[src/rtl/duck_spawn_gen.sv]
// duck_spawn_gen: draws a duck spawn point (x, y), a flight direction and a
// speed from a free-running 16-bit RNG word. Each coordinate is drawn by
// rejection sampling with a bounded number of tries and a fixed fallback
// value. The result is held under a valid/ack handshake until it is taken.
//
// Optional build macro: SPAWN_STATS_EN
//   defined   -> reject_count is an 8-bit saturating count of rejected
//                candidates (fallback cycles included), cleared only by reset.
//   undefined -> reject_count is tied to 0.
module duck_spawn_gen #(
    parameter int X_MAX     = 600,  // x range 0..X_MAX-1, X_MAX <= 1024
    parameter int Y_MIN     = 40,   // lowest legal row
    parameter int Y_MAX     = 360,  // highest legal row (inclusive)
    parameter int MAX_TRIES = 8     // candidates per coordinate, 1..255
) (
    input  logic        clk,
    input  logic        reset,
    input  logic [15:0] rnd,
    input  logic        req,
    input  logic        ack,
    output logic        busy,
    output logic        valid,
    output logic [9:0]  spawn_x,
    output logic [9:0]  spawn_y,
    output logic [1:0]  spawn_dir,
    output logic [2:0]  spawn_speed,
    output logic [7:0]  reject_count
);

    typedef enum logic [2:0] {
        IDLE   = 3'd0,
        GEN_X  = 3'd1,
        GEN_Y  = 3'd2,
        GEN_DS = 3'd3,
        HOLD   = 3'd4
    } state_t;

    // 11-bit limit so that X_MAX = 1024 accepts every 10-bit candidate.
    localparam logic [10:0] X_LIMIT    = 11'(X_MAX);
    localparam logic [9:0]  X_FALLBACK = 10'(X_MAX >> 1);
    localparam logic [8:0]  Y_SPAN     = 9'(Y_MAX - Y_MIN);
    localparam logic [9:0]  Y_BASE     = 10'(Y_MIN);
    localparam logic [7:0]  LAST_TRY   = 8'(MAX_TRIES - 1);

    state_t     state;
    state_t     state_next;
    logic [7:0] try_cnt;

    logic       x_ok;
    logic       y_ok;
    logic       last_try;
    logic [2:0] speed_raw;

    // Only rnd[9:0] is ever consumed; the upper bits are deliberately ignored.
    logic       unused_rnd;
    assign unused_rnd = ^rnd[15:10];

    assign x_ok      = {1'b0, rnd[9:0]} < X_LIMIT;
    assign y_ok      = rnd[8:0] <= Y_SPAN;
    assign last_try  = (try_cnt == LAST_TRY);
    assign speed_raw = rnd[4:2];

    // Status outputs decode the registered state only, so rnd never reaches
    // an output combinationally.
    assign busy  = (state != IDLE);
    assign valid = (state == HOLD);

    // State register.
    // NOTE: clocked state uses non-blocking (<=) so every register samples the
    // pre-edge values; blocking assignments here would create order-dependent
    // simulation races.
    always_ff @(posedge clk) begin
        if (reset) state <= IDLE;
        else       state <= state_next;
    end

    // Next-state decode.
    // NOTE: state_next gets its default before the case so every path assigns
    // it; a missing assignment on any path would infer a latch.
    always_comb begin
        state_next = state;
        case (state)
            IDLE:    if (req)             state_next = GEN_X;
            GEN_X:   if (x_ok || last_try) state_next = GEN_Y;
            GEN_Y:   if (y_ok || last_try) state_next = GEN_DS;
            GEN_DS:                        state_next = HOLD;
            HOLD:    if (ack)             state_next = IDLE;
            default:                       state_next = IDLE;
        endcase
    end

    // Try counter and result registers; results are only written while
    // drawing, so they stay frozen through HOLD and the following IDLE.
    always_ff @(posedge clk) begin
        if (reset) begin
            try_cnt     <= '0;
            spawn_x     <= '0;
            spawn_y     <= '0;
            spawn_dir   <= '0;
            spawn_speed <= '0;
        end else begin
            case (state)
                IDLE: begin
                    if (req) try_cnt <= '0;
                end
                GEN_X: begin
                    if (x_ok) begin
                        spawn_x <= rnd[9:0];
                        try_cnt <= '0;
                    end else if (last_try) begin
                        spawn_x <= X_FALLBACK;
                        try_cnt <= '0;
                    end else begin
                        try_cnt <= try_cnt + 8'd1;
                    end
                end
                GEN_Y: begin
                    if (y_ok) begin
                        spawn_y <= {1'b0, rnd[8:0]} + Y_BASE;
                        try_cnt <= '0;
                    end else if (last_try) begin
                        spawn_y <= Y_BASE;
                        try_cnt <= '0;
                    end else begin
                        try_cnt <= try_cnt + 8'd1;
                    end
                end
                GEN_DS: begin
                    spawn_dir   <= rnd[1:0];
                    spawn_speed <= (speed_raw == 3'd0) ? 3'd1 : speed_raw;
                end
                default: ;
            endcase
        end
    end

`ifdef SPAWN_STATS_EN
    logic reject;
    assign reject = ((state == GEN_X) && !x_ok) || ((state == GEN_Y) && !y_ok);

    // Saturating rejection counter; survives ack, cleared only by reset.
    always_ff @(posedge clk) begin
        if (reset)                               reject_count <= '0;
        else if (reject && reject_count != 8'hFF) reject_count <= reject_count + 8'd1;
    end
`else
    assign reject_count = '0;
`endif

endmodule
[config.mk]
export PLATFORM = asap7
export DESIGN_NAME = duck_spawn_gen
export DESIGN_NICKNAME = d
export VERILOG_FILES = /design/src/rtl/duck_spawn_gen.sv
export SDC_FILE = /design/constraint.sdc
export NUM_CORES = 1
export LEC_CHECK = 0
export BUFFER_PORTS_ARGS = -buffer_cell BUFx2_ASAP7_75t_R
export CAP_MARGIN = 10
export CORE_ASPECT_RATIO = 2
export CORE_UTILIZATION = 53
export CORNER = BC
export CTS_CLUSTER_SIZE = 24
export DETAILED_ROUTE_END_ITERATION = 12
export GPL_TIMING_DRIVEN = 1
export PLACE_DENSITY = 0.87
export SKIP_CTS_REPAIR_TIMING = 1
export SLEW_MARGIN = 20
export SYNTH_ARGS = -nofsm -noshare
export SYNTH_HDL_FRONTEND = slang
export SYNTH_SLANG_ARGS = --single-unit
[constraint.sdc]
# times in ps, capacitances in fF
create_clock -name clk -period 250 [get_ports clk]
set_clock_uncertainty 20 [all_clocks]
set_input_delay 25 -clock clk [delete_from_list [all_inputs] [get_ports clk]]
set_output_delay 25 -clock clk [all_outputs]
set_load 1 [all_outputs]
# Yosys cells after proc, flatten, opt, wreduce, memory -nomap -nowiden
# Index checks and enable logic that the tools add are counted.
dict set report word_totals {
  reg_bits 36
  latchBits 0
  ram_bits 0
  mem_bits_ro 0
  inputBits 20
  out_inout_bits 35
  elab_cells 46
  n_memories 0
}
dict set report classes {
  addsub 2
  mul 0
  div_mod_pow 0
  magnitude_cmp 2
  eq_ne 9
  n_shift 0
  mux 15
  bitwise 0
  reduce_logical 12
}
# operator count
set ops {}
lappend ops {{10-bit 2-to-1 mux} 4}
lappend ops {{8-bit 2-to-1 mux} 4}
lappend ops {{8-bit case mux with 3 select lines} 1}
lappend ops {{3-bit 2-to-1 mux} 5}
lappend ops {{3-bit case mux with 5 select lines} 1}
lappend ops {{9-bit by 6-bit adder with 10-bit output (second input constant)} 1}
lappend ops {{10-bit < comparator (second input constant)} 1}
lappend ops {{9-bit less-or-equal comparator (second input constant)} 1}
lappend ops {{8-bit by 1-bit adder with 8-bit output (second input constant)} 1}
lappend ops {{8-bit by 3-bit equality test with 1-bit output (second input constant)} 1}
lappend ops {{2-bit != test (second input constant)} 4}
lappend ops {{3-bit by 2-bit equality test with 1-bit output (second input constant)} 2}
lappend ops {{3-bit logical NOT} 2}
lappend ops {{2-bit AND reduction} 3}
lappend ops {{3-bit nonzero test} 2}
lappend ops {{4-bit AND reduction} 1}
lappend ops {{2-bit nonzero test} 2}
lappend ops {{3-bit by 1-bit equality test with 1-bit output (second input constant)} 1}
lappend ops {{3-bit equality test (second input constant)} 1}
lappend ops {{1-bit logical OR} 2}

# Depth between registers and ports, before layout
# Gate-level depths: netlist of the first run.
dict set report depth {
  depth_word 4
  ltp_mapped 7
  depth_no_buf 5
}

# Worst setup path before layout of the first run
# No wires, ideal clock.
dict set report synth_path {
  path_type {register -> register}
  startpoint {register try_cnt[0]}
  endpoint {register spawn_y[3]}
  setup_ps 14.9
  t_arrival_ps 183.9
  t_required_ps 215.1
  setup_slack_ps 31.1
  path_stages_with_launch 7
  path_buffers 1
  period_less_slack_ps 218.9
  path_cell_list {DFFHQNx1 OR3x2 OR4x1 AO21x1 BUFx6f AO221x1 INVx2}
}
dict set report synth_between {
  elab_chain_cells 3
}
# element line_no
set synth_rtl {}
lappend synth_rtl {{start: declaration} 47} ;# logic [7:0] try_cnt;
lappend synth_rtl {{start signal: assignment} 114} ;# try_cnt <= try_cnt + 8'd1;
lappend synth_rtl {{start signal: assignment} 125} ;# try_cnt <= try_cnt + 8'd1;
lappend synth_rtl {{8-bit by 3-bit equality test with 1-bit output} 60} ;# assign last_try = (try_cnt == LAST_TRY);
lappend synth_rtl {{2-bit nonzero test (no line)} n/a}
lappend synth_rtl {{2-bit AND reduction (no line)} n/a}
lappend synth_rtl {{end signal: assignment} 119} ;# spawn_y <= {1'b0, rnd[8:0]} + Y_BASE;
lappend synth_rtl {{end: declaration} 24} ;# output logic [9:0] spawn_y,
# Every way passes these cells.
# A chain may end at the register's enable or synchronous reset.

# Final worst setup path of the first run
dict set report layout_path {
  startpoint {register try_cnt[2]}
  endpoint {register spawn_y[5]}
}
# The elaborated chain is that of the path after synthesis.

==> impl_metrics.json, run 1 <==
{
  "p_leak_nw": 19.6,
  "dp_hpwl_um": 387,
  "setup-violations-final": 0,
  "drv_slew": 0,
  "netlist_area_um2": 26.8,
  "cts-root-buf": "BUFx2",
  "synthArstFlopShare": 0,
  "antenna_cells": 0,
  "pwr-share-seq": 0.514,
  "htreeDepth": 2,
  "yosys.area.top_type_share": 0.381,
  "clk_pin_slew_ps": 23,
  "clock_latency_ps": 37,
  "syn_inst": 211,
  "ant_nets": 0,
  "start_kind": "flop",
  "rsz0062_at_grt": "no",
  "drive_above_1_share": 0.444,
  "ys_seq_area_frac": 0.381,
  "synth_area_leader_cell": "DFFHQNx1",
  "max_slew_margin": 0.758,
  "min-delay-path-class": "in -> reg",
  "cts_sinks": 35,
  "required_ps": 261,
  "via_per_inst": 5.65,
  "synth.most_common_cell": "INVx1",
  "drc": 0,
  "period_needed_ps": 220,
  "grt_pass1_vias": 1834,
  "synthDistinctLibCells": 34,
  "firstDrtPassIters": 2,
  "worst_pin_slew_ps": 77.6,
  "worstPathArrival_ps": 231,
  "track_usage": 0.0739,
  "p_int_uw": 332,
  "vdd_drop_max_mv": 6.51,
  "cts_buffer_depth": 2,
  "synth_area_leaders": "DFFHQNx1 38%, INVx1 6.2%, NAND2x1 4.6%, AND2x4 4.4%, AO22x2 4.4%",
  "area_growth_pct": 21.7,
  "die_y_um": 12.1,
  "fin_crit_sh": 0.878,
  "core_area_um2": 48.3,
  "io_buffers": 39,
  "cap_violations": 0,
  "gr-total-overflow": 0,
  "rows": 36,
  "cp_max_fo": 9,
  "hold_viol_final": 0,
  "syn_area_per_cell_um2": 0.127,
  "cts_tree": "built",
  "fmax_mhz": 4550,
  "clkPwrFrac": 0.207,
  "dominantRegCellSynth": "DFFHQNx1",
  "dieArea_um2": 84.8,
  "synth_commonest_cells": "38 x INVx1, 35 x DFFHQNx1, 16 x BUFx2",
  "grt_max_degree": 13,
  "pin_count": 55,
  "initial_core_util": 0.555,
  "dpl.cell_count": 315,
  "final_nets": 287,
  "path_class": "reg -> reg",
  "critPathCaptureType": "flop",
  "detail_route.wl_per_cell_um": 1.51,
  "switching_share": 0.303,
  "ys_seq_elements": 35,
  "yosysWarnings": 1,
  "cts_buffers": 5,
  "p_comb_frac": 0.278,
  "finalWeightedCongestion": 0.527,
  "grt_first_pass_wirelength_um": 817,
  "first_iter_violations": 28,
  "nFillCells": 260,
  "status": "finished, final reports clean",
  "switchingPower_uw": 144,
  "num_vias": 1909,
  "finalWirelength_um": 509,
  "fin_setup_tns_ps": 0,
  "instances_no_fill": 338,
  "multi_input_area_um2": 13.3,
  "power_density_mw_per_mm2": 14600,
  "die_w_um": 7.03,
  "seqCellArea_um2": 10.2
}
[through the flow]
step / hold slack (ps) / area (um2) / setup WS, ps / utilization / total power, mW
finish: 1.38 / 32.6 / 30.4 / 0.676 / 0.476
global route: 0.350 / 32.6 / 25.6 / 0.676 / 0.489
CTS: -16.9 / 31.4 / 30.1 / 0.650 / 0.468
detailed placement: 21.7 / 31.0 / 27.1 / 0.641 / 0.378
global placement: 22.6 / 31.0 / 28.2 / 0.641 / 0.377
floorplan: 9.96 / 27.2 / 31.1 / - / 0.353
[layer usage]
metal,routed length [um],part of all wire,GRT usage,up-vias
M7,0,0,0,-
M6,0,0,0,0
M5,27,0.053,0.0299,0
M4,35,0.069,0.0290,30
M3,284,0.56,0.167,107
M2,161,0.32,0.130,990
M1,-,-,-,782
[flip-flops by register name, summed over array words and instances, names as in the netlist]
| name | cells |
|---|---|
| spawn_y | 9 |
| spawn_x | 10 |
| try_cnt | 8 |
| state | 3 |
| spawn_dir | 2 |
| spawn_speed | 3 |
[cells by family (layout without fill, tap and decap cells)]
logic type	after synthesis	count (layout)	synth area share
and+or+nand+nor	62	62	0.224
AOI/OAI and AO/OA	48	48	0.230
buffers and inverters	58	105	0.122
other	1	9	0.00163
DFF	35	35	0.381
xor gates and xnor gates	7	7	0.0419
[worst max-delay path, stage by stage, from the launching register on]
cell and delay [ps]:
DFFHQNx1 46, OR3x2 34, OR4x1 38, AO21x1 38, NAND2x1 15, AND3x2 22
[placed cells by master, fill, tap and decap left out, types with 2 or more instances in the layout]
cell type  Yosys  routed
BUFx2         16      62
INVx1         38      38
DFFHQNx1      35      35
NAND2x1       14      14
OR3x1         11      11
TIELOx1        1       9
AO22x2         8       8
AND2x4         8       8
AND3x1         7       7
AOI21x1        7       7
AND2x2         7       7
OA211x2        6       6
OA21x2         6       6
OAI21x1        6       6
XNOR2x2        5       5
NOR2x1         4       4
AO21x1         4       4
OR2x2          4       4
OR4x1          3       3
AO22x1         3       3
AOI221x1       3       3
BUFx3          1       3
XOR2x2         2       2
[power groups by stage]
| stage | combinational [mW] | clock (mW) | sequential [mW] |
|---|---|---|---|
| after floorplan | 0.104 | 0 | 0.250 |
| after global placement | 0.124 | 0 | 0.253 |
| after detailed placement | 0.125 | 0 | 0.253 |
| after CTS | 0.125 | 0.0981 | 0.245 |
| after global routing | 0.139 | 0.104 | 0.246 |
| final | 0.132 | 0.0985 | 0.245 |
[final cells by class]
type | instances | share of cell area
multi-input cells | 117 | 0.407
flip-flops and latches | 35 | 0.313
repair buffers | 60 | 0.138
well taps | 72 | 0.0643
inverters | 39 | 0.0527
clock buffers | 6 | 0.0134
tie cells | 9 | 0.0121
[final timing paths]
path | startpoint | to | slack, ps | cells past startpoint
worst max-delay path | try_cnt[2] | spawn_y[5] | 30 | 5
worst min register to register | spawn_y[5] | spawn_y[5] | 27 | 2
worst min-delay path | rnd[1] | spawn_dir[1] | 1 | 3
worst max register to register | try_cnt[2] | spawn_y[5] | 30 | 5
Note: power is estimated with default switching activity, not from simulation.
==> inputs of run 2 (changes only) <==
==> constraint.sdc (replaced) <==
# times in ps, capacitances in fF
create_clock -name clk -period 220 [get_ports clk]
set_clock_uncertainty 20 [all_clocks]
set_input_delay 22 -clock clk [delete_from_list [all_inputs] [get_ports clk]]
set_output_delay 22 -clock clk [all_outputs]
set_load 1 [all_outputs]
==> run 2 against run 1 <==
Net effect:
- critical path type unchanged
- largest power group unchanged
- largest cell class unchanged
- routed wire length fell by 0.59%
- non-clock buffer count grew 12
- highest routed layer unchanged
- via count increased by 1.6%
- global-route usage fell by 0.25 points
- flip-flop and latch count is the same
==> impl_metrics.json, run 2 (synthesized netlist as in run 1, its figures left out) <==
{
  "max_flop_register": "spawn_x",
  "cts_tree": "built",
  "io_buffers": 39,
  "antenna_cells": 0,
  "start_kind": "flop",
  "p_int_uw": 382,
  "drive_above_1_share": 0.468,
  "core_area_um2": 48.3,
  "critPathCapture": "spawn_x[8]",
  "status": "finished, final reports clean",
  "p_leak_nw": 20.7,
  "required_ps": 230,
  "cts_buffer_depth": 2,
  "ff2ff_path_depth": 6,
  "fin_crit_sh": 0.921,
  "detail_route.wl_per_cell_um": 1.45,
  "placed_area_um2": 31.5,
  "worst_pin_slew_ps": 76.3,
  "power_density_mw_per_mm2": 16200,
  "period_needed_ps": 203,
  "clk_pin_slew_ps": 21,
  "die_w_um": 7.03,
  "via_per_inst": 5.54,
  "pin_count": 55,
  "dp_hpwl_um": 388,
  "cts_sinks": 35,
  "p_comb_frac": 0.287,
  "design_area_um2": 33.6,
  "final_common_cell": "BUFx2",
  "top_regs": "spawn_x (10), spawn_y (9), try_cnt (8)",
  "final_nets": 299,
  "path_class": "reg -> reg",
  "switchingPower_uw": 163,
  "firstDrtPassIters": 2,
  "max_slew_margin": 0.762,
  "largest_reg_flops": 10,
  "cts_buffers": 5,
  "dieArea_um2": 84.8,
  "track_usage": 0.0714,
  "r2r-start": "try_cnt[1]",
  "setup-violations-final": 0,
  "grt_max_degree": 16,
  "num_vias": 1939,
  "drv_slew": 0,
  "htreeDepth": 2,
  "clkPwrFrac": 0.203,
  "clock_latency_ps": 37,
  "critPathCaptureType": "flop",
  "grt_pass1_vias": 1838,
  "initial_core_util": 0.555,
  "rsz0062_at_grt": "no",
  "finalWirelength_um": 506,
  "drc": 0,
  "rows": 36,
  "first_iter_violations": 16,
  "grt_first_pass_wirelength_um": 788,
  "switching_share": 0.299,
  "crit_start": "try_cnt[1]",
  "die_y_um": 12.1,
  "worstPathArrival_ps": 212,
  "fmax_mhz": 4940,
  "pwr-share-seq": 0.511,
  "cp_max_fo": 12,
  "vdd_drop_max_mv": 5.74,
  "rrSetupSlack_ps": 17,
  "finalWeightedCongestion": 0.535,
  "hold_viol_final": 0,
  "min-delay-path-class": "in -> reg",
  "cts-root-buf": "BUFx2",
  "fin_setup_tns_ps": 0,
  "mostFrequentLayoutCells": "67 x BUFx2, 38 x INVx1, 35 x DFFHQNx1, 14 x NAND2x1",
  "area_growth_pct": 25.2,
  "reg2reg_to": "spawn_x[8]",
  "gr-total-overflow": 0,
  "ant_nets": 0,
  "cap_violations": 0,
  "utilization": 0.695
}
-- run 2: cell types whose count changed in the layout (fill, tap and decap cells not counted), sizes merged --
cell / previous run / this run
BUF: 66 / 78
-- run 2: per-layer routing --
layer / global-route usage / wire length, um / vias up
M1: - / - / 806
M2: 0.121 / 161 / 996
M3: 0.163 / 282 / 104
M4: 0.0310 / 36 / 33
M5: 0.0289 / 24 / 0
M6: 0 / 0 / 0
M7: 0 / 0 / -
-- run 2: layout make-up --
cell class / instances / area, um2
clock buffers: 6 / 0.437
fillers: 259 / 14.7
inverters: 39 / 1.72
multi-input cells: 117 / 13.3
flip-flops and latches: 35 / 10.2
well taps: 72 / 2.10
tie cells: 9 / 0.394
repair buffers: 72 / 5.41
-- run 2: how the worst min path moves through the flow --
stage	end	from	slack [ps]	cells past startpoint
floorplan	spawn_x[5]	rnd[5]	7	2
global placement	state[2]	ack	22	3
detailed placement	spawn_x[5]	spawn_x[5]	22	1
CTS	state[2]	ack	-20	3
global route	spawn_y[2]	rnd[2]	1	4
finish	spawn_y[4]	reset	2	4
-- run 2: power groups by stage --
stage                     clock network, mW  logic [mW]  registers, mW
final                                 0.110       0.156          0.278
after global routing                  0.118       0.163          0.279
after CTS                             0.111       0.146          0.278
after detailed placement                  0       0.146          0.288
after global placement                    0       0.145          0.288
after floorplan                           0       0.118          0.284
-- run 2: stage by stage --
step | hold WS [ps] | cells | total power, mW | worst slack [ps]
2_1_floorplan | 6.96 | 219 | 0.401 | 1.15
3_3_place_gp | 22.0 | 322 | 0.433 | 17.7
3_5_place_dp | 22.0 | 322 | 0.434 | 16.0
4_1_cts | -19.6 | 328 | 0.536 | 18.5
5_1_grt | 1.19 | 350 | 0.561 | 13.1
6_report | 1.52 | 350 | 0.545 | 17.4
-- run 2: critical path, stage by stage, from the launching register on --
cell	delay, ps
DFFHQNx1	41
OR3x2	27
OR4x1	30
BUFx3	17
AO31x2	27
NAND2x1	11
OA211x2	20
==> inputs of run 3 (changes only) <==
--- a/config.mk
+++ b/config.mk
@@ -13,7 +13,7 @@
 export CTS_CLUSTER_SIZE = 24
 export DETAILED_ROUTE_END_ITERATION = 12
 export GPL_TIMING_DRIVEN = 1
-export PLACE_DENSITY = 0.87
+export PLACE_DENSITY_LB_ADDON = 0.25
 export SKIP_CTS_REPAIR_TIMING = 1
 export SLEW_MARGIN = 20
 export SYNTH_ARGS = -nofsm -noshare
==> constraint.sdc (replaced) <==
# times in ps, capacitances in fF
create_clock -name clk -period 230 [get_ports clk]
set_clock_uncertainty 20 [all_clocks]
set_input_delay 23 -clock clk [delete_from_list [all_inputs] [get_ports clk]]
set_output_delay 23 -clock clk [all_outputs]
set_load 1 [all_outputs]
==> run 3 against run 2 <==
Net effect:
- clock-buffer cell count up 2
- critical endpoint is now spawn_y[3]
- combinational power down 6%
- worst setup slack better by 2.9 ps
- highest routed layer unchanged
- maximum frequency down 3.4%
- final area about the same
- power up 2.7%
- critical path type unchanged
==> impl_metrics.json, run 3 (synthesized netlist as in run 1, its figures left out) <==
{
  "status": "finished, final reports clean",
  "detail_route.wl_per_cell_um": 1.51,
  "die_w_um": 7.03,
  "slowest_stage": "DFFHQNx1",
  "cpPeakStageDelay_ps": 41,
  "via_per_inst": 5.60,
  "final_common_cell": "BUFx2",
  "top_regs": "spawn_x (10), spawn_y (9), try_cnt (8)",
  "max_flop_register": "spawn_x",
  "cp_max_fo": 9,
  "rsz0062_at_grt": "no",
  "p_total_uw": 559,
  "drc": 0,
  "nFillCells": 260,
  "min-delay-path-class": "in -> reg",
  "fin_crit_sh": 0.912,
  "max_slew_margin": 0.764,
  "firstDrtPassIters": 3,
  "grt_pass1_vias": 1916,
  "htreeDepth": 2,
  "initial_core_util": 0.555,
  "first_iter_violations": 27,
  "mostFrequentLayoutCells": "67 x BUFx2, 38 x INVx1, 35 x DFFHQNx1, 14 x NAND2x1, 11 x OR3x1",
  "vdd_drop_max_mv": 8.30,
  "fmax_mhz": 4770,
  "cap_violations": 0,
  "clock_latency_ps": 38,
  "finalWeightedCongestion": 0.534,
  "fin_setup_tns_ps": 0,
  "core_area_um2": 48.3,
  "grt_max_degree": 13,
  "drv_slew": 0,
  "cts_buffer_depth": 2,
  "setup_slack_ps": 20.3,
  "die_y_um": 12.1,
  "dp_hpwl_um": 396,
  "drive_above_1_share": 0.464,
  "cts-root-buf": "BUFx2",
  "start_kind": "flop",
  "hold_viol_final": 0,
  "worstPathArrival_ps": 221,
  "path_cells": "OR3x2 > OR4x1 > AO21x1 > AO221x1 > INVx2",
  "clk_pin_slew_ps": 24,
  "path_buf_inv": 1,
  "utilization": 0.694,
  "crit_family": "compound AO/OA/AOI/OAI gates",
  "ant_nets": 0,
  "cts_sinks": 35,
  "rows": 36,
  "critPathCaptureType": "flop",
  "worst_pin_slew_ps": 75.4,
  "track_usage": 0.0763,
  "path_class": "reg -> reg",
  "num_vias": 1950,
  "dieArea_um2": 84.8,
  "antenna_cells": 0,
  "p_leak_nw": 20.5,
  "io_buffers": 39,
  "final_nets": 295,
  "grt_first_pass_wirelength_um": 823,
  "cts_buffers": 5,
  "largest_reg_flops": 10,
  "gr-total-overflow": 0,
  "pin_count": 55,
  "period_needed_ps": 210,
  "power_density_mw_per_mm2": 16700,
  "required_ps": 241,
  "area_growth_pct": 25.1,
  "preCtsSetupSlack_ps": 21.4,
  "cts_tree": "built",
  "setup-violations-final": 0,
  "finalWirelength_um": 525
}
-- run 3: power breakdown --
part	internal [mW]	switching [mW]
logic	0.0741	0.0731
registers	0.254	0.0121
clock network	0.0695	0.0766
-- run 3: worst min-delay path, delay by kind of cell --
kind / cells / cell delay (ps)
AO/OA/AOI/OAI: 1 / 11
buffers and inverters: 3 / 38
-- run 3: area by class of cell --
class,instances,area (um2),share of cell area
multi-input combinational,117,13.3,0.397
tap,72,2.10,0.0626
clock buffer,8,0.744,0.0222
sequential,35,10.2,0.304
inverter,39,1.72,0.0513
timing repair buffer,68,5.07,0.151
tie,9,0.394,0.0117
-- run 3: metrics by stage --
stage / std cells / hold WS [ps] / cell area, um2
3_5_place_dp: 319 / 22.7 / 31.3
3_3_place_gp: 319 / 22.6 / 31.3
2_1_floorplan: 219 / 7.96 / 27.2
6_report: 348 / 2.18 / 33.5
5_1_grt: 348 / 0.681 / 33.5
4_1_cts: 327 / -20.1 / 32.0
-- run 3: path summary, 6_finish.rpt --
path              start  cells after the start  slack [ps]          to
min              rnd[3]                      4           2  spawn_x[3]
max          try_cnt[1]                      5          20  spawn_y[3]
max reg2reg  try_cnt[1]                      5          20  spawn_y[3]
min reg2reg  spawn_x[5]                      1          23  spawn_x[5]
-- run 3: per-layer routing --
layer,vias up,wire (um),global-route usage
M4,32,30,0.0339
M7,-,0,0
M6,0,0,0
M1,800,-,-
M3,73,295,0.172
M5,0,29,0.0398
M2,1045,170,0.123
